<file path="config.mk">
export PLATFORM = asap7
export DESIGN_NAME = mem_access_unit
export DESIGN_NICKNAME = d
export VERILOG_FILES = /design/src/rtl/mem_access_unit.sv
export SDC_FILE = /design/constraint.sdc
export NUM_CORES = 1
export LEC_CHECK = 0
export BUFFER_PORTS_ARGS = -buffer_cell BUFx2_ASAP7_75t_R
export CAP_MARGIN = 20
export CORE_MARGIN = 1
export CORE_UTILIZATION = 50
export CORNER = TC
export CTS_BUF_LIST = BUFx4_ASAP7_75t_R BUFx8_ASAP7_75t_R BUFx16f_ASAP7_75t_R
export DETAILED_ROUTE_END_ITERATION = 12
export PLACE_DENSITY_LB_ADDON = 0.1
export SKIP_CTS_REPAIR_TIMING = 1
export SLEW_MARGIN = 10
export SYNTH_ARGS = -nofsm -noshare
export SYNTH_HDL_FRONTEND = slang
export SYNTH_SLANG_ARGS = --single-unit
</file>
<file path="constraint.sdc">
# times in ps, capacitances in fF
create_clock -name clk -period 370 [get_ports clk]
set_input_delay 18.5 -clock clk [delete_from_list [all_inputs] [get_ports clk]]
set_output_delay 18.5 -clock clk [all_outputs]
set_load 3 [all_outputs]
</file>
<file path="src/rtl/mem_access_unit.sv">
// Initiator for the even/odd banked byte memory: splits byte-addressed 8/16-bit
// accesses and word bursts across both banks, and buffers read returns behind valid/ready.
module mem_access_unit #(
  parameter int BUFDEPTH = 2
) (
  input  logic        clk,
  input  logic        reset_n,
  input  logic        cmd_valid,
  output logic        cmd_ready,
  input  logic        cmd_write,
  input  logic        cmd_byte,
  input  logic [15:0] cmd_addr,
  input  logic [7:0]  cmd_len,
  input  logic [15:0] wr_data,
  input  logic        wr_valid,
  output logic        wr_ready,
  output logic [15:0] rd_data,
  output logic        rd_valid,
  input  logic        rd_ready,
  output logic        done,
  output logic [14:0] read_addr_even,
  output logic [14:0] read_addr_odd,
  input  logic [7:0]  read_data_even,
  input  logic [7:0]  read_data_odd,
  output logic [14:0] write_addr_even,
  output logic [14:0] write_addr_odd,
  output logic [7:0]  write_data_even,
  output logic [7:0]  write_data_odd,
  output logic        write_en_even,
  output logic        write_en_odd
);

  localparam int PW = (BUFDEPTH > 1) ? $clog2(BUFDEPTH) : 1;
  localparam int CW = $clog2(BUFDEPTH + 1);

  typedef enum logic [1:0] {IDLE, READ, WRITE} state_t;

  state_t        state_reg, state_next;
  logic [15:0]   addr_reg, addr_next;
  logic [7:0]    issue_left_reg, issue_left_next;
  logic [7:0]    words_left_reg, words_left_next;
  logic          byte_reg, byte_next;
  logic          done_reg, done_next;
  logic          inflight_reg;
  logic          steer_reg;

  logic [15:0]   fifo_mem [BUFDEPTH];
  logic [PW-1:0] wr_ptr_reg, rd_ptr_reg;
  logic [CW-1:0] count_reg;

  logic          cmd_fire, cmd_nop, accept_rd;
  logic [7:0]    cmd_words;
  logic          rd_pop, push, issue_burst, issue, wr_fire;
  logic [CW:0]   occ;
  logic [15:0]   issue_addr;
  logic [15:0]   ret_word;

  assign cmd_ready = (state_reg == IDLE);
  assign wr_ready  = (state_reg == WRITE);
  assign done      = done_reg;

  // Gated by reset_n so nothing is launched from cmd_* while reset is held.
  assign cmd_fire  = cmd_valid & cmd_ready & reset_n;
  assign cmd_words = cmd_byte ? 8'd1 : cmd_len;
  assign cmd_nop   = (cmd_words == 8'd0);
  assign accept_rd = cmd_fire & ~cmd_write & ~cmd_nop;

  assign rd_valid = (count_reg != '0);
  assign rd_data  = rd_valid ? fifo_mem[rd_ptr_reg] : 16'h0000;
  assign rd_pop   = rd_valid & rd_ready & (state_reg == READ);
  assign push     = inflight_reg;

  // A slot being popped this cycle is free for the word issued now.
  assign occ         = {1'b0, count_reg} + (CW+1)'(inflight_reg) - (CW+1)'(rd_pop);
  assign issue_burst = (state_reg == READ) && (issue_left_reg != 8'd0) &&
                       (occ < (CW+1)'(BUFDEPTH));
  assign issue       = accept_rd | issue_burst;

  // The first word issues in the accept cycle straight from cmd_addr.
  assign issue_addr     = accept_rd ? cmd_addr : addr_reg;
  assign read_addr_odd  = issue_addr[15:1];
  assign read_addr_even = issue_addr[15:1] + {14'b0, issue_addr[0]};

  assign wr_fire         = (state_reg == WRITE) & wr_valid;
  assign write_addr_odd  = addr_reg[15:1];
  assign write_addr_even = addr_reg[15:1] + {14'b0, addr_reg[0]};
  assign write_data_even = wr_fire ? (addr_reg[0] ? wr_data[15:8] : wr_data[7:0]) : 8'h00;
  assign write_data_odd  = wr_fire ? (addr_reg[0] ? wr_data[7:0] : wr_data[15:8]) : 8'h00;
  assign write_en_even   = wr_fire & (~byte_reg | ~addr_reg[0]);
  assign write_en_odd    = wr_fire & (~byte_reg | addr_reg[0]);

  // steer_reg remembers which bank held the low byte of the word now returning.
  always_comb begin
    ret_word = 16'h0000;
    if (byte_reg)
      ret_word = {8'h00, (steer_reg ? read_data_odd : read_data_even)};
    else if (steer_reg)
      ret_word = {read_data_even, read_data_odd};
    else
      ret_word = {read_data_odd, read_data_even};
  end

  always_comb begin
    state_next      = state_reg;
    addr_next       = addr_reg;
    issue_left_next = issue_left_reg;
    words_left_next = words_left_reg;
    byte_next       = byte_reg;
    done_next       = 1'b0;
    case (state_reg)
      IDLE: begin
        if (cmd_fire) begin
          byte_next = cmd_byte;
          if (cmd_nop) begin
            done_next = 1'b1;
          end else if (cmd_write) begin
            state_next      = WRITE;
            addr_next       = cmd_addr;
            words_left_next = cmd_words;
          end else begin
            state_next      = READ;
            addr_next       = cmd_addr + 16'd2;
            issue_left_next = cmd_words - 8'd1;
            words_left_next = cmd_words;
          end
        end
      end
      READ: begin
        if (issue_burst) begin
          addr_next       = addr_reg + 16'd2;
          issue_left_next = issue_left_reg - 8'd1;
        end
        if (rd_pop) begin
          words_left_next = words_left_reg - 8'd1;
          if (words_left_reg == 8'd1) begin
            state_next = IDLE;
            done_next  = 1'b1;
          end
        end
      end
      WRITE: begin
        if (wr_fire) begin
          addr_next       = addr_reg + 16'd2;
          words_left_next = words_left_reg - 8'd1;
          if (words_left_reg == 8'd1) begin
            state_next = IDLE;
            done_next  = 1'b1;
          end
        end
      end
      default: state_next = IDLE;
    endcase
  end

  always_ff @(posedge clk or negedge reset_n) begin
    if (!reset_n) begin
      state_reg      <= IDLE;
      addr_reg       <= 16'h0000;
      issue_left_reg <= 8'd0;
      words_left_reg <= 8'd0;
      byte_reg       <= 1'b0;
      done_reg       <= 1'b0;
      inflight_reg   <= 1'b0;
      steer_reg      <= 1'b0;
    end else begin
      state_reg      <= state_next;
      addr_reg       <= addr_next;
      issue_left_reg <= issue_left_next;
      words_left_reg <= words_left_next;
      byte_reg       <= byte_next;
      done_reg       <= done_next;
      inflight_reg   <= issue;
      if (issue)
        steer_reg <= issue_addr[0];
    end
  end

  always_ff @(posedge clk or negedge reset_n) begin
    if (!reset_n) begin
      wr_ptr_reg <= '0;
      rd_ptr_reg <= '0;
      count_reg  <= '0;
    end else begin
      if (push)
        wr_ptr_reg <= (wr_ptr_reg == PW'(BUFDEPTH - 1)) ? '0 : wr_ptr_reg + 1'b1;
      if (rd_pop)
        rd_ptr_reg <= (rd_ptr_reg == PW'(BUFDEPTH - 1)) ? '0 : rd_ptr_reg + 1'b1;
      if (push && !rd_pop)
        count_reg <= count_reg + 1'b1;
      else if (!push && rd_pop)
        count_reg <= count_reg - 1'b1;
    end
  end

  always_ff @(posedge clk) begin
    if (push)
      fifo_mem[wr_ptr_reg] <= ret_word;
  end

endmodule

</file>
==> results.json, run 1 <==
{
  "gp_congestion": 0.6027,
  "synth_flop_cell": "DFFASRHQNx1",
  "start_util_pct": 50.74,
  "yosys_warnings": 1,
  "rsz0062_at_grt": "true",
  "yosysSeqAreaShare_pct": 28.32,
  "criticalPathCategory": "reg2out",
  "violations": "negative setup slack",
  "cp_slowest_stage_delay_ps": 63,
  "r2r_start": "state_reg[0]",
  "p_leak_nw": 101.5,
  "grt_overflow": 0,
  "critical_path.max_fanout": 9,
  "slew_headroom_pct": 43.58,
  "grt_pass1_vias": 6822,
  "hp-start": "read_data_even[3]",
  "path_delay_family": "simple AND/OR/NAND/NOR gates",
  "r2r_slack_ps": 8,
  "dr_wl_m4_um": 220,
  "startpoint_type": "flip-flop",
  "routed_wl_um": 2187,
  "avgViaCountPerCell": 7.106,
  "synth_top_area_share_pct": 17.85,
  "place_ws_ps": 4.534,
  "required_ps": 352,
  "grt_use_total_pct": 11.02,
  "cts-buffers-inserted": 9,
  "power_density_nw_per_um2": 15500,
  "syn-mean-instance-area_um2": 0.1184,
  "antenna_cells": 0,
  "hold_viol_final": 0,
  "syn_area_um2": 89.17,
  "grt_max_degree": 45,
  "htreeDepth": 3,
  "post_synth_main_area_contributors": "DFFASRHQNx1 18%, DFFHQNx1 10%, AO21x1 9.9%",
  "reg2reg_depth": 9,
  "async_flop_share_pct": 56.76,
  "largest_reg_flops": 32,
  "whs_ps": 2.076,
  "hold_class": "in2reg",
  "vdd_ir_drop_max_v": 0.005378,
  "dp_hpwl_um": 1693,
  "drv_slew": 0,
  "synth_most_common_cell": "AO21x1",
  "holdPathEnd": "fifo_mem[0][11]",
  "via_count": 7610,
  "min_period_over_period_pct": 114.6,
  "hold_depth": 4,
  "worst_slack_ps": -54.01,
  "synth_cell_type_count": 40,
  "finalSetupViolCount": 21,
  "die_h_um": 15.35,
  "end_kind": "primary output",
  "cts_tree": "built",
  "postSynthCellCount": 753,
  "path_cells": "AND4x2 > OA211x2 > BUFx3 > OAI22x1 > OA21x2 > AND4x1 > BUFx6f > AND4x1 > XOR2x1 > BUFx3",
  "wl_m2_um": 779,
  "placed_cell_area_um2": 103.4,
  "cap_violations": 0,
  "fin_total_pwr_mw": 1.690,
  "cts_root_buf": "BUFx4",
  "syn2layout_area_growth_pct": 22.30,
  "num_rows": 49,
  "cp_slowest_cell": "DFFASRHQNx1",
  "worstReg2RegEnd": "issue_left_reg[7]",
  "crit_buf_inv": 3,
  "drt_iter0_drc": 140,
  "grt_pass1_wl_um": 3340,
  "die_area_um2": 235.7,
  "path_clk_slew_ps": 24,
  "cts_max_path_buffers": 2,
  "wl_per_cell_um": 2.042,
  "fin_area_um2": 109.1,
  "fin_nets": 1031,
  "ios": 161,
  "core_area_um2": 175.7,
  "fillCellCount": 1022,
  "clk_latency_ps": 64,
  "ant_nets": 0,
  "ys_seq_elements": 74,
  "critPathArrivalTime_ps": 406,
  "wl_m3_um": 1087,
  "firstDrtPassIters": 4,
  "drc": 0,
  "ys_top_cells_by_count": "101 x AO21x1, 88 x AND2x2, 86 x BUFx2",
  "max_freq_mhz": 2358,
  "dieWidth_um": 15.35,
  "finalCriticalPeriod_ps": 424.0,
  "clock-sinks": 74,
  "fin_skew_ps": 4.424,
  "worstMarginPinSlew_ps": 180.5,
  "status": "finished with violations",
  "yosysTopAreaCell": "DFFASRHQNx1",
  "drive_above_1_share_pct": 49.13,
  "io_buffer_count": 160
}
==> cell type report <==
class	instances	area [µm²]	area share [%]
Tie cell	42	1.837	1.684
Clock buffer	11	1.196	1.096
Timing Repair Buffer	252	20.12	18.45
Clock inverter	5	0.3791	0.3476
Multi-Input combinational cell	531	54.86	50.31
Tap cell	98	2.858	2.620
Sequential cell	74	25.25	23.16
Inverter	58	2.552	2.340
==> worst max path at each step <==
| stage | start | to | cells past startpoint |
|---|---|---|---|
| 4_1_cts | state_reg[1] | read_addr_even[10] | 10 |
| 6_report | state_reg[1] | read_addr_even[12] | 10 |
| 2_1_floorplan | addr_reg[2] | addr_reg[13] | 9 |
| 3_5_place_dp | cmd_len[4] | read_addr_even[10] | 11 |
| 5_1_grt | state_reg[1] | read_addr_even[10] | 10 |
| 3_3_place_gp | state_reg[1] | read_addr_even[10] | 10 |
==> metal layers <==
metal  GRT usage, %  part of all wire, %  vias to the layer above
M1                -                    -                     2917
M2            23.93                   36                     4072
M7                0                    0                        -
M5            3.897                  4.5                        0
M3            22.75                   50                      517
M4            3.033                   10                      104
M6                0                    0                        0
==> per-stage QoR <==
| stage | TNS [ps] | std cells | util, % |
|---|---|---|---|
| 3_5_place_dp | 0 | 1012 | 58.84 |
| 3_3_place_gp | 0 | 1012 | 58.84 |
| 6_report | -690.6 | 1071 | 62.05 |
| 5_1_grt | -955.9 | 1071 | 62.05 |
| 2_1_floorplan | 0 | 794 | - |
| 4_1_cts | -1004 | 1028 | 59.74 |
==> worst register-to-register path, stage delays in order (launching register included) <==
cell and delay, ps:
DFFASRHQNx1 63, BUFx3 36, INVx1 31, BUFx3 27, AO211x2 30, OA211x2 33, AND5x1 50, AO221x1 33
OA21x2 22, OA22x2 21
==> report_power, final <==
group / internal [mW] / switching (mW) / total [mW] / leakage, nW
combinational: 0.522 / 0.546 / 1.07 / 85.0
sequential: 0.383 / 0.0896 / 0.472 / 14.6
clock: 0.0631 / 0.0868 / 0.150 / 1.84
==> cells in the final DEF (no fill, tap or decap), types with 3 or more instances in the layout <==
cell         instances
BUFx2              172
AO21x1              99
AND2x2              87
BUFx3               70
INVx1               57
NAND2x1             53
DFFASRHQNx1         42
TIEHIx1             42
AOI21x1             34
DFFHQNx1            32
OA21x2              31
OA211x2             29
AND3x1              29
XNOR2x2             25
NOR2x1              21
OAI21x1             16
OR3x1               15
AND4x1              14
XOR2x2              14
BUFx4               10
BUFx6f              10
AO22x1               8
OR4x1                7
OR2x2                7
AO32x1               7
AND5x1               5
XOR2x1               4
OA22x2               3
INVx3                3
==> logic make-up after synthesis <==
kind of cell,share of synthesized area [%]
buffers and inverters,10.32
DFF,28.32
xor gates and xnor gates,7.799
and+or+nand+nor,25.21
AOI/OAI and AO/OA,28.30
other,0.04905
Note: power is estimated with default switching activity, not from simulation.
==> run 2: changes to the inputs <==
--- a/config.mk
+++ b/config.mk
@@ -12,7 +12,7 @@
 export CORNER = TC
 export CTS_BUF_LIST = BUFx4_ASAP7_75t_R BUFx8_ASAP7_75t_R BUFx16f_ASAP7_75t_R
 export DETAILED_ROUTE_END_ITERATION = 12
-export PLACE_DENSITY_LB_ADDON = 0.1
+export PLACE_DENSITY = 0.76
 export SKIP_CTS_REPAIR_TIMING = 1
 export SLEW_MARGIN = 10
 export SYNTH_ARGS = -nofsm -noshare
==> constraint.sdc (replaced) <==
# times in ps, capacitances in fF
create_clock -name clk -period 450 [get_ports clk]
set_input_delay 22.5 -clock clk [delete_from_list [all_inputs] [get_ports clk]]
set_output_delay 22.5 -clock clk [all_outputs]
set_load 3 [all_outputs]
==> run 2 against run 1 <==
  * The run now ends clean
  * Combinational power decreased by 23%
  * Core utilization decreased by 1.5 points
  * Power decreased by 20%
  * Setup slack improved by 63 ps
  * Routed wire length decreased by 6.1%
  * First-iteration DRC count increased by 86%
  * Hold slack got worse by 0.47 ps
  * Non-clock buffer count decreased by 31
  * Final area decreased by 2.4%
  * Critical endpoint is now read_addr_even[14]
  * Highest routed layer unchanged
==> results.json, run 2 (same netlist as run 1, synthesis figures left out) <==
{
  "startpoint_type": "flip-flop",
  "start_util_pct": 50.74,
  "p_leak_nw": 94.41,
  "utilization_pct": 60.55,
  "finalNonFillerCells": 1041,
  "criticalPathCategory": "reg2out",
  "firstDrtPassIters": 4,
  "antenna_cells": 0,
  "end_kind": "primary output",
  "fillCellCount": 1008,
  "placed_cell_area_um2": 100.2,
  "worstMarginPinSlew_ps": 177.8,
  "hold_viol_final": 0,
  "drc": 0,
  "grt_use_total_pct": 10.22,
  "wl_per_cell_um": 1.972,
  "fin_tns_setup_ps": 0,
  "finalCriticalPeriod_ps": 441.2,
  "syn2layout_area_growth_pct": 19.34,
  "layout_commonest_cell": "BUFx2",
  "grt_overflow": 0,
  "fin_nets": 1001,
  "layout_common_cells": "181 x BUFx2, 101 x AO21x1, 88 x AND2x2, 57 x INVx1, 53 x NAND2x1",
  "grt_max_degree": 45,
  "critPathLaunch": "state_reg[1]",
  "path_cells": "AND4x2 > OA211x2 > BUFx3 > OAI22x1 > OA21x2 > AND4x2 > AND4x1 > XOR2x1 > BUFx3",
  "r2r_start": "state_reg[1]",
  "fin_total_pwr_mw": 1.356,
  "dieWidth_um": 15.35,
  "ant_nets": 0,
  "dp_cells": 978,
  "rsz0062_at_grt": "true",
  "largest_reg_flops": 32,
  "hp-start": "read_data_even[2]",
  "cap_violations": 0,
  "avgViaCountPerCell": 7.077,
  "cts_tree": "built",
  "dp_hpwl_um": 1541,
  "critical_path.max_fanout": 7,
  "drive_above_1_share_pct": 47.08,
  "clock-sinks": 74,
  "grt_pass1_vias": 6406,
  "multi_input_area_um2": 54.82,
  "die_h_um": 15.35,
  "fin_skew_ps": 4.579,
  "drv_slew": 0,
  "io_buffer_count": 160,
  "critPathArrivalTime_ps": 419,
  "finalSetupViolCount": 0,
  "path_delay_family": "simple AND/OR/NAND/NOR gates",
  "cp_slowest_cell": "DFFASRHQNx1",
  "fin_area_um2": 106.4,
  "routed_wl_um": 2053,
  "hold_class": "in2reg",
  "die_area_um2": 235.7,
  "via_count": 7367,
  "register_area_um2": 25.25,
  "crit_buf_inv": 2,
  "cp_slowest_stage_delay_ps": 64,
  "path_clk_slew_ps": 27,
  "htreeDepth": 3,
  "power_density_nw_per_um2": 12740,
  "slew_headroom_pct": 44.45,
  "drt_iter0_drc": 261,
  "core_area_um2": 175.7,
  "ios": 161,
  "num_rows": 49,
  "required_ps": 428,
  "cts_max_path_buffers": 2,
  "max_freq_mhz": 2266,
  "gp_congestion": 0.5623,
  "grt_pass1_wl_um": 3097,
  "cts_root_buf": "BUFx4",
  "vdd_ir_drop_max_v": 0.003555,
  "clk_latency_ps": 66,
  "min_period_over_period_pct": 98.05,
  "cts-buffers-inserted": 9,
  "status": "completed"
}
-- run 2: final timing paths --
path,end,slack (ps),cells after the start
min reg2reg,fifo_mem[0][14],53,1
max in group asynchronous,addr_reg[2],404,3
max reg2reg,addr_reg[10],50,9
max,read_addr_even[14],9,9
min,fifo_mem[0][10],2,4
min in group asynchronous,words_left_reg[6],5,3
-- run 2: tightest hold or removal path: cells and delay by family --
family / cells / cell delay [ps]
buffers and inverters: 1 / 16
AO/OA/AOI/OAI: 3 / 46
-- run 2: per-stage QoR --
| stage | hold WS (ps) | setup slack [ps] |
|---|---|---|
| global placement | 53.69 | 39.60 |
| global route | 0.2123 | -3.093 |
| floorplan | 1.337 | 79.63 |
| CTS | -16.55 | -43.00 |
| detailed placement | 53.97 | 33.31 |
| finish | 1.606 | 8.779 |
-- run 2: report_power, final --
group          internal [mW]  switching [mW]
clock                 0.0466          0.0856
combinational          0.398           0.427
sequential             0.314          0.0847
-- run 2: metal layers --
metal	up-vias	global-route usage, %	routed length (µm)
M1	2859	-	-
M2	3924	24.13	769
M3	485	19.47	960
M4	99	3.987	254
M5	0	2.391	69
M6	0	0	0
M7	-	0	0
-- run 2: final cells by class --
cell class / count / area share [%]
Clock inverter: 7 / 1.288
Sequential cell: 74 / 23.73
Timing Repair Buffer: 221 / 15.80
Multi-Input combinational cell: 532 / 51.51
Clock buffer: 9 / 0.8631
Tap cell: 98 / 2.685
Tie cell: 42 / 1.726
Inverter: 58 / 2.398
==> run 3: changes to the inputs <==
--- a/config.mk
+++ b/config.mk
@@ -5,6 +5,7 @@
 export SDC_FILE = /design/constraint.sdc
 export NUM_CORES = 1
 export LEC_CHECK = 0
+export ABC_AREA = 1
 export BUFFER_PORTS_ARGS = -buffer_cell BUFx2_ASAP7_75t_R
 export CAP_MARGIN = 20
 export CORE_MARGIN = 1
@@ -12,7 +13,7 @@
 export CORNER = TC
 export CTS_BUF_LIST = BUFx4_ASAP7_75t_R BUFx8_ASAP7_75t_R BUFx16f_ASAP7_75t_R
 export DETAILED_ROUTE_END_ITERATION = 12
-export PLACE_DENSITY = 0.76
+export PLACE_DENSITY = 0.75
 export SKIP_CTS_REPAIR_TIMING = 1
 export SLEW_MARGIN = 10
 export SYNTH_ARGS = -nofsm -noshare
==> run 3 against run 2 <==
  * Routed wire length increased by 7.5%
  * Clock power is 9.8% higher
  * Global-route usage down 0.16 points
  * Register-to-register slack got worse by 15 ps
  * Sequential power increased by 8.8%
  * Flip-flop and latch count did not move
  * First-iteration DRC count shrank 31%
  * Clock skew about the same
  * Via count up 7.1%
  * Die area is 10% higher
  * Count of clock-buffer cells in the layout rose by 1
  * Maximum frequency fell by 1.8%
  * Largest power group unchanged
==> results.json, run 3 <==
{
  "status": "completed",
  "slew_headroom_pct": 51.82,
  "gp_congestion": 0.5711,
  "hold_viol_final": 0,
  "largest_reg_flops": 32,
  "power_density_nw_per_um2": 16650,
  "wl_per_cell_um": 1.858,
  "max_freq_mhz": 2227,
  "layout_commonest_cell": "BUFx2",
  "grt_overflow": 0,
  "synth_cell_type_count": 36,
  "p_leak_nw": 94.29,
  "pwr-share-comb_pct": 71.0,
  "cts_root_buf": "BUFx4",
  "critical_path.max_fanout": 6,
  "htreeDepth": 3,
  "multi_input_area_um2": 65.89,
  "ys_seq_elements": 74,
  "layout_common_cells": "170 x BUFx2, 122 x NAND2x1, 90 x NOR2x1, 86 x INVx1, 75 x AO21x1",
  "switchingPower_mw": 0.9351,
  "vdd_ir_drop_max_v": 0.004239,
  "grt_pass1_vias": 6995,
  "power_frac_seq_pct": 21.7,
  "r2r_slack_ps": 35,
  "yosysTopAreaCell": "DFFASRHQNx1",
  "die_area_um2": 259.6,
  "power.internal_mw": 1.062,
  "required_ps": 428,
  "avgViaCountPerCell": 6.650,
  "syn2layout_area_growth_pct": 20.41,
  "r2r_start": "state_reg[0]",
  "cap_violations": 0,
  "start_util_pct": 51.51,
  "via_count": 7893,
  "power_frac_clock_pct": 7.3,
  "ant_nets": 0,
  "swShare_pct": 46.83,
  "clock-sinks": 74,
  "syn-mean-instance-area_um2": 0.1126,
  "die_h_um": 16.11,
  "cts-buffers-inserted": 9,
  "syn_area_um2": 99.58,
  "drc": 0,
  "drive_above_1_share_pct": 43.69,
  "finalSetupViolCount": 0,
  "synth_top_area_share_pct": 15.99,
  "fin_nets": 1143,
  "end_kind": "primary output",
  "path_cells": "NAND2x2 > NOR2x2 > NAND2x1 > AOI21x1 > BUFx6f > NAND2x1 > NAND2x2 > AND2x2 > NAND2x2 > NOR2x2 > XOR2x2 > BUFx2",
  "critPathLaunch": "state_reg[0]",
  "io_buffer_count": 160,
  "cts_max_path_buffers": 2,
  "rsz0062_at_grt": "true",
  "critPathArrivalTime_ps": 427,
  "postSynthCellCount": 884,
  "dp_hpwl_um": 1723,
  "finalCriticalPeriod_ps": 449.1,
  "register_area_um2": 25.25,
  "synth_most_common_cell": "NAND2x1",
  "cts_tree": "built",
  "post_synth_main_area_contributors": "DFFASRHQNx1 16%, NAND2x1 12%, DFFHQNx1 9.4%",
  "path_delay_family": "simple AND/OR/NAND/NOR gates",
  "utilization_pct": 62.02,
  "routed_wl_um": 2206,
  "yosys_warnings": 1,
  "yosysSeqAreaShare_pct": 25.36,
  "drv_slew": 0,
  "drt_iter0_drc": 180,
  "core_area_um2": 193.3,
  "grt_use_total_pct": 10.06,
  "fillCellCount": 1103,
  "criticalPathCategory": "reg2out",
  "antenna_cells": 0,
  "grt_max_degree": 43,
  "hold_class": "in2async",
  "clk_latency_ps": 66,
  "min_period_over_period_pct": 99.80,
  "cp_slowest_cell": "DFFASRHQNx1",
  "cp_slowest_stage_delay_ps": 78,
  "firstDrtPassIters": 4,
  "worstMarginPinSlew_ps": 154.2,
  "crit_buf_inv": 2,
  "ios": 161,
  "startpoint_type": "flip-flop",
  "ys_top_cells_by_count": "140 x NAND2x1, 94 x NOR2x1, 89 x INVx1",
  "async_flop_share_pct": 56.76,
  "path_clk_slew_ps": 28,
  "fin_skew_ps": 4.551,
  "dieWidth_um": 16.11,
  "num_rows": 51,
  "cp_common_cell": "NAND2x2",
  "whs_ps": 2.286,
  "synth_flop_cell": "DFFASRHQNx1",
  "grt_pass1_wl_um": 3421
}
-- run 3: cell types whose count changed in the layout (fill, tap and decap cells not counted), sizes merged, moves of 7 or more --
cell / previous run / this run
OA211: 29 / 8
NAND2: 53 / 155
INV: 62 / 98
AO21: 101 / 75
NOR2: 22 / 101
OR3: 17 / 10
XOR2: 18 / 27
AND2: 88 / 75
OAI21: 16 / 28
AND3: 31 / 21
XNOR2: 25 / 4
OA21: 31 / 73
-- run 3: power groups by stage --
stage	logic, mW	clock network (mW)	registers, mW
6_report	1.42	0.145	0.434
5_1_grt	1.48	0.154	0.441
4_1_cts	1.35	0.147	0.439
3_5_place_dp	1.34	0	0.446
3_3_place_gp	1.34	0	0.445
2_1_floorplan	1.16	0	0.417
-- run 3: kinds of logic (layout without fill, tap and decap cells) --
family	count (synthesis)	in the layout	share of synthesized area [%]
other	1	42	0.04392
AO/OA/AOI/OAI	227	227	23.44
AND/OR/NAND/NOR	386	386	36.19
XOR/XNOR	31	31	4.993
flip-flops	74	74	25.36
buffers and inverters	165	325	9.971
-- run 3: per-layer routing --
metal | wire (µm) | part of all wire (%) | track usage [%]
M2 | 902 | 41 | 26.15
M5 | 77 | 3.5 | 2.770
M3 | 965 | 44 | 17.74
M7 | 0 | 0 | 0
M4 | 260 | 12 | 2.805
M6 | 0 | 0 | 0
-- run 3: path summary, 6_finish.rpt --
| kind | to | depth (start not counted) |
|---|---|---|
| worst min register to register | words_left_reg[7] | 1 |
| min in group clk | addr_reg[12] | 4 |
| max in group asynchronous | issue_left_reg[5] | 3 |
| worst min-delay path | addr_reg[15] | 3 |
| worst max-delay path | read_addr_even[7] | 12 |
| worst max register to register | issue_left_reg[2] | 9 |
-- run 3: per-stage QoR --
step                      TNS, ps  setup WS (ps)  std cells  cell area (µm²)  power [mW]
final                           0         0.8883       1187            119.9       1.997
after floorplan                 0          79.57        925            101.4       1.578
after detailed placement        0          18.34       1132            111.9       1.791
after CTS                  -631.0         -59.33       1148            114.2       1.933
after global placement          0          27.52       1132            111.9       1.783
after global routing       -121.2         -17.13       1187            119.9       2.076
-- run 3: cell type report --
cell class              instances  area share [%]
inverters                      94           3.599
clock buffers                  10           1.034
multi-input cells             644           54.95
well taps                     102           2.481
tie cells                      42           1.532
flip-flops and latches         74           21.06
clock inverters                 6          0.8998
repair buffers                215           14.45
-- run 3: worst reg2reg max path, stage by stage, from the launching register on --
cell	delay (ps)
DFFASRHQNx1	78
BUFx3	30
INVx1	21
NAND2x1	45
BUFx6f	39
AO21x1	27
AOI21x1	16
AO21x1	80
OA21x2	46
AO21x1	16
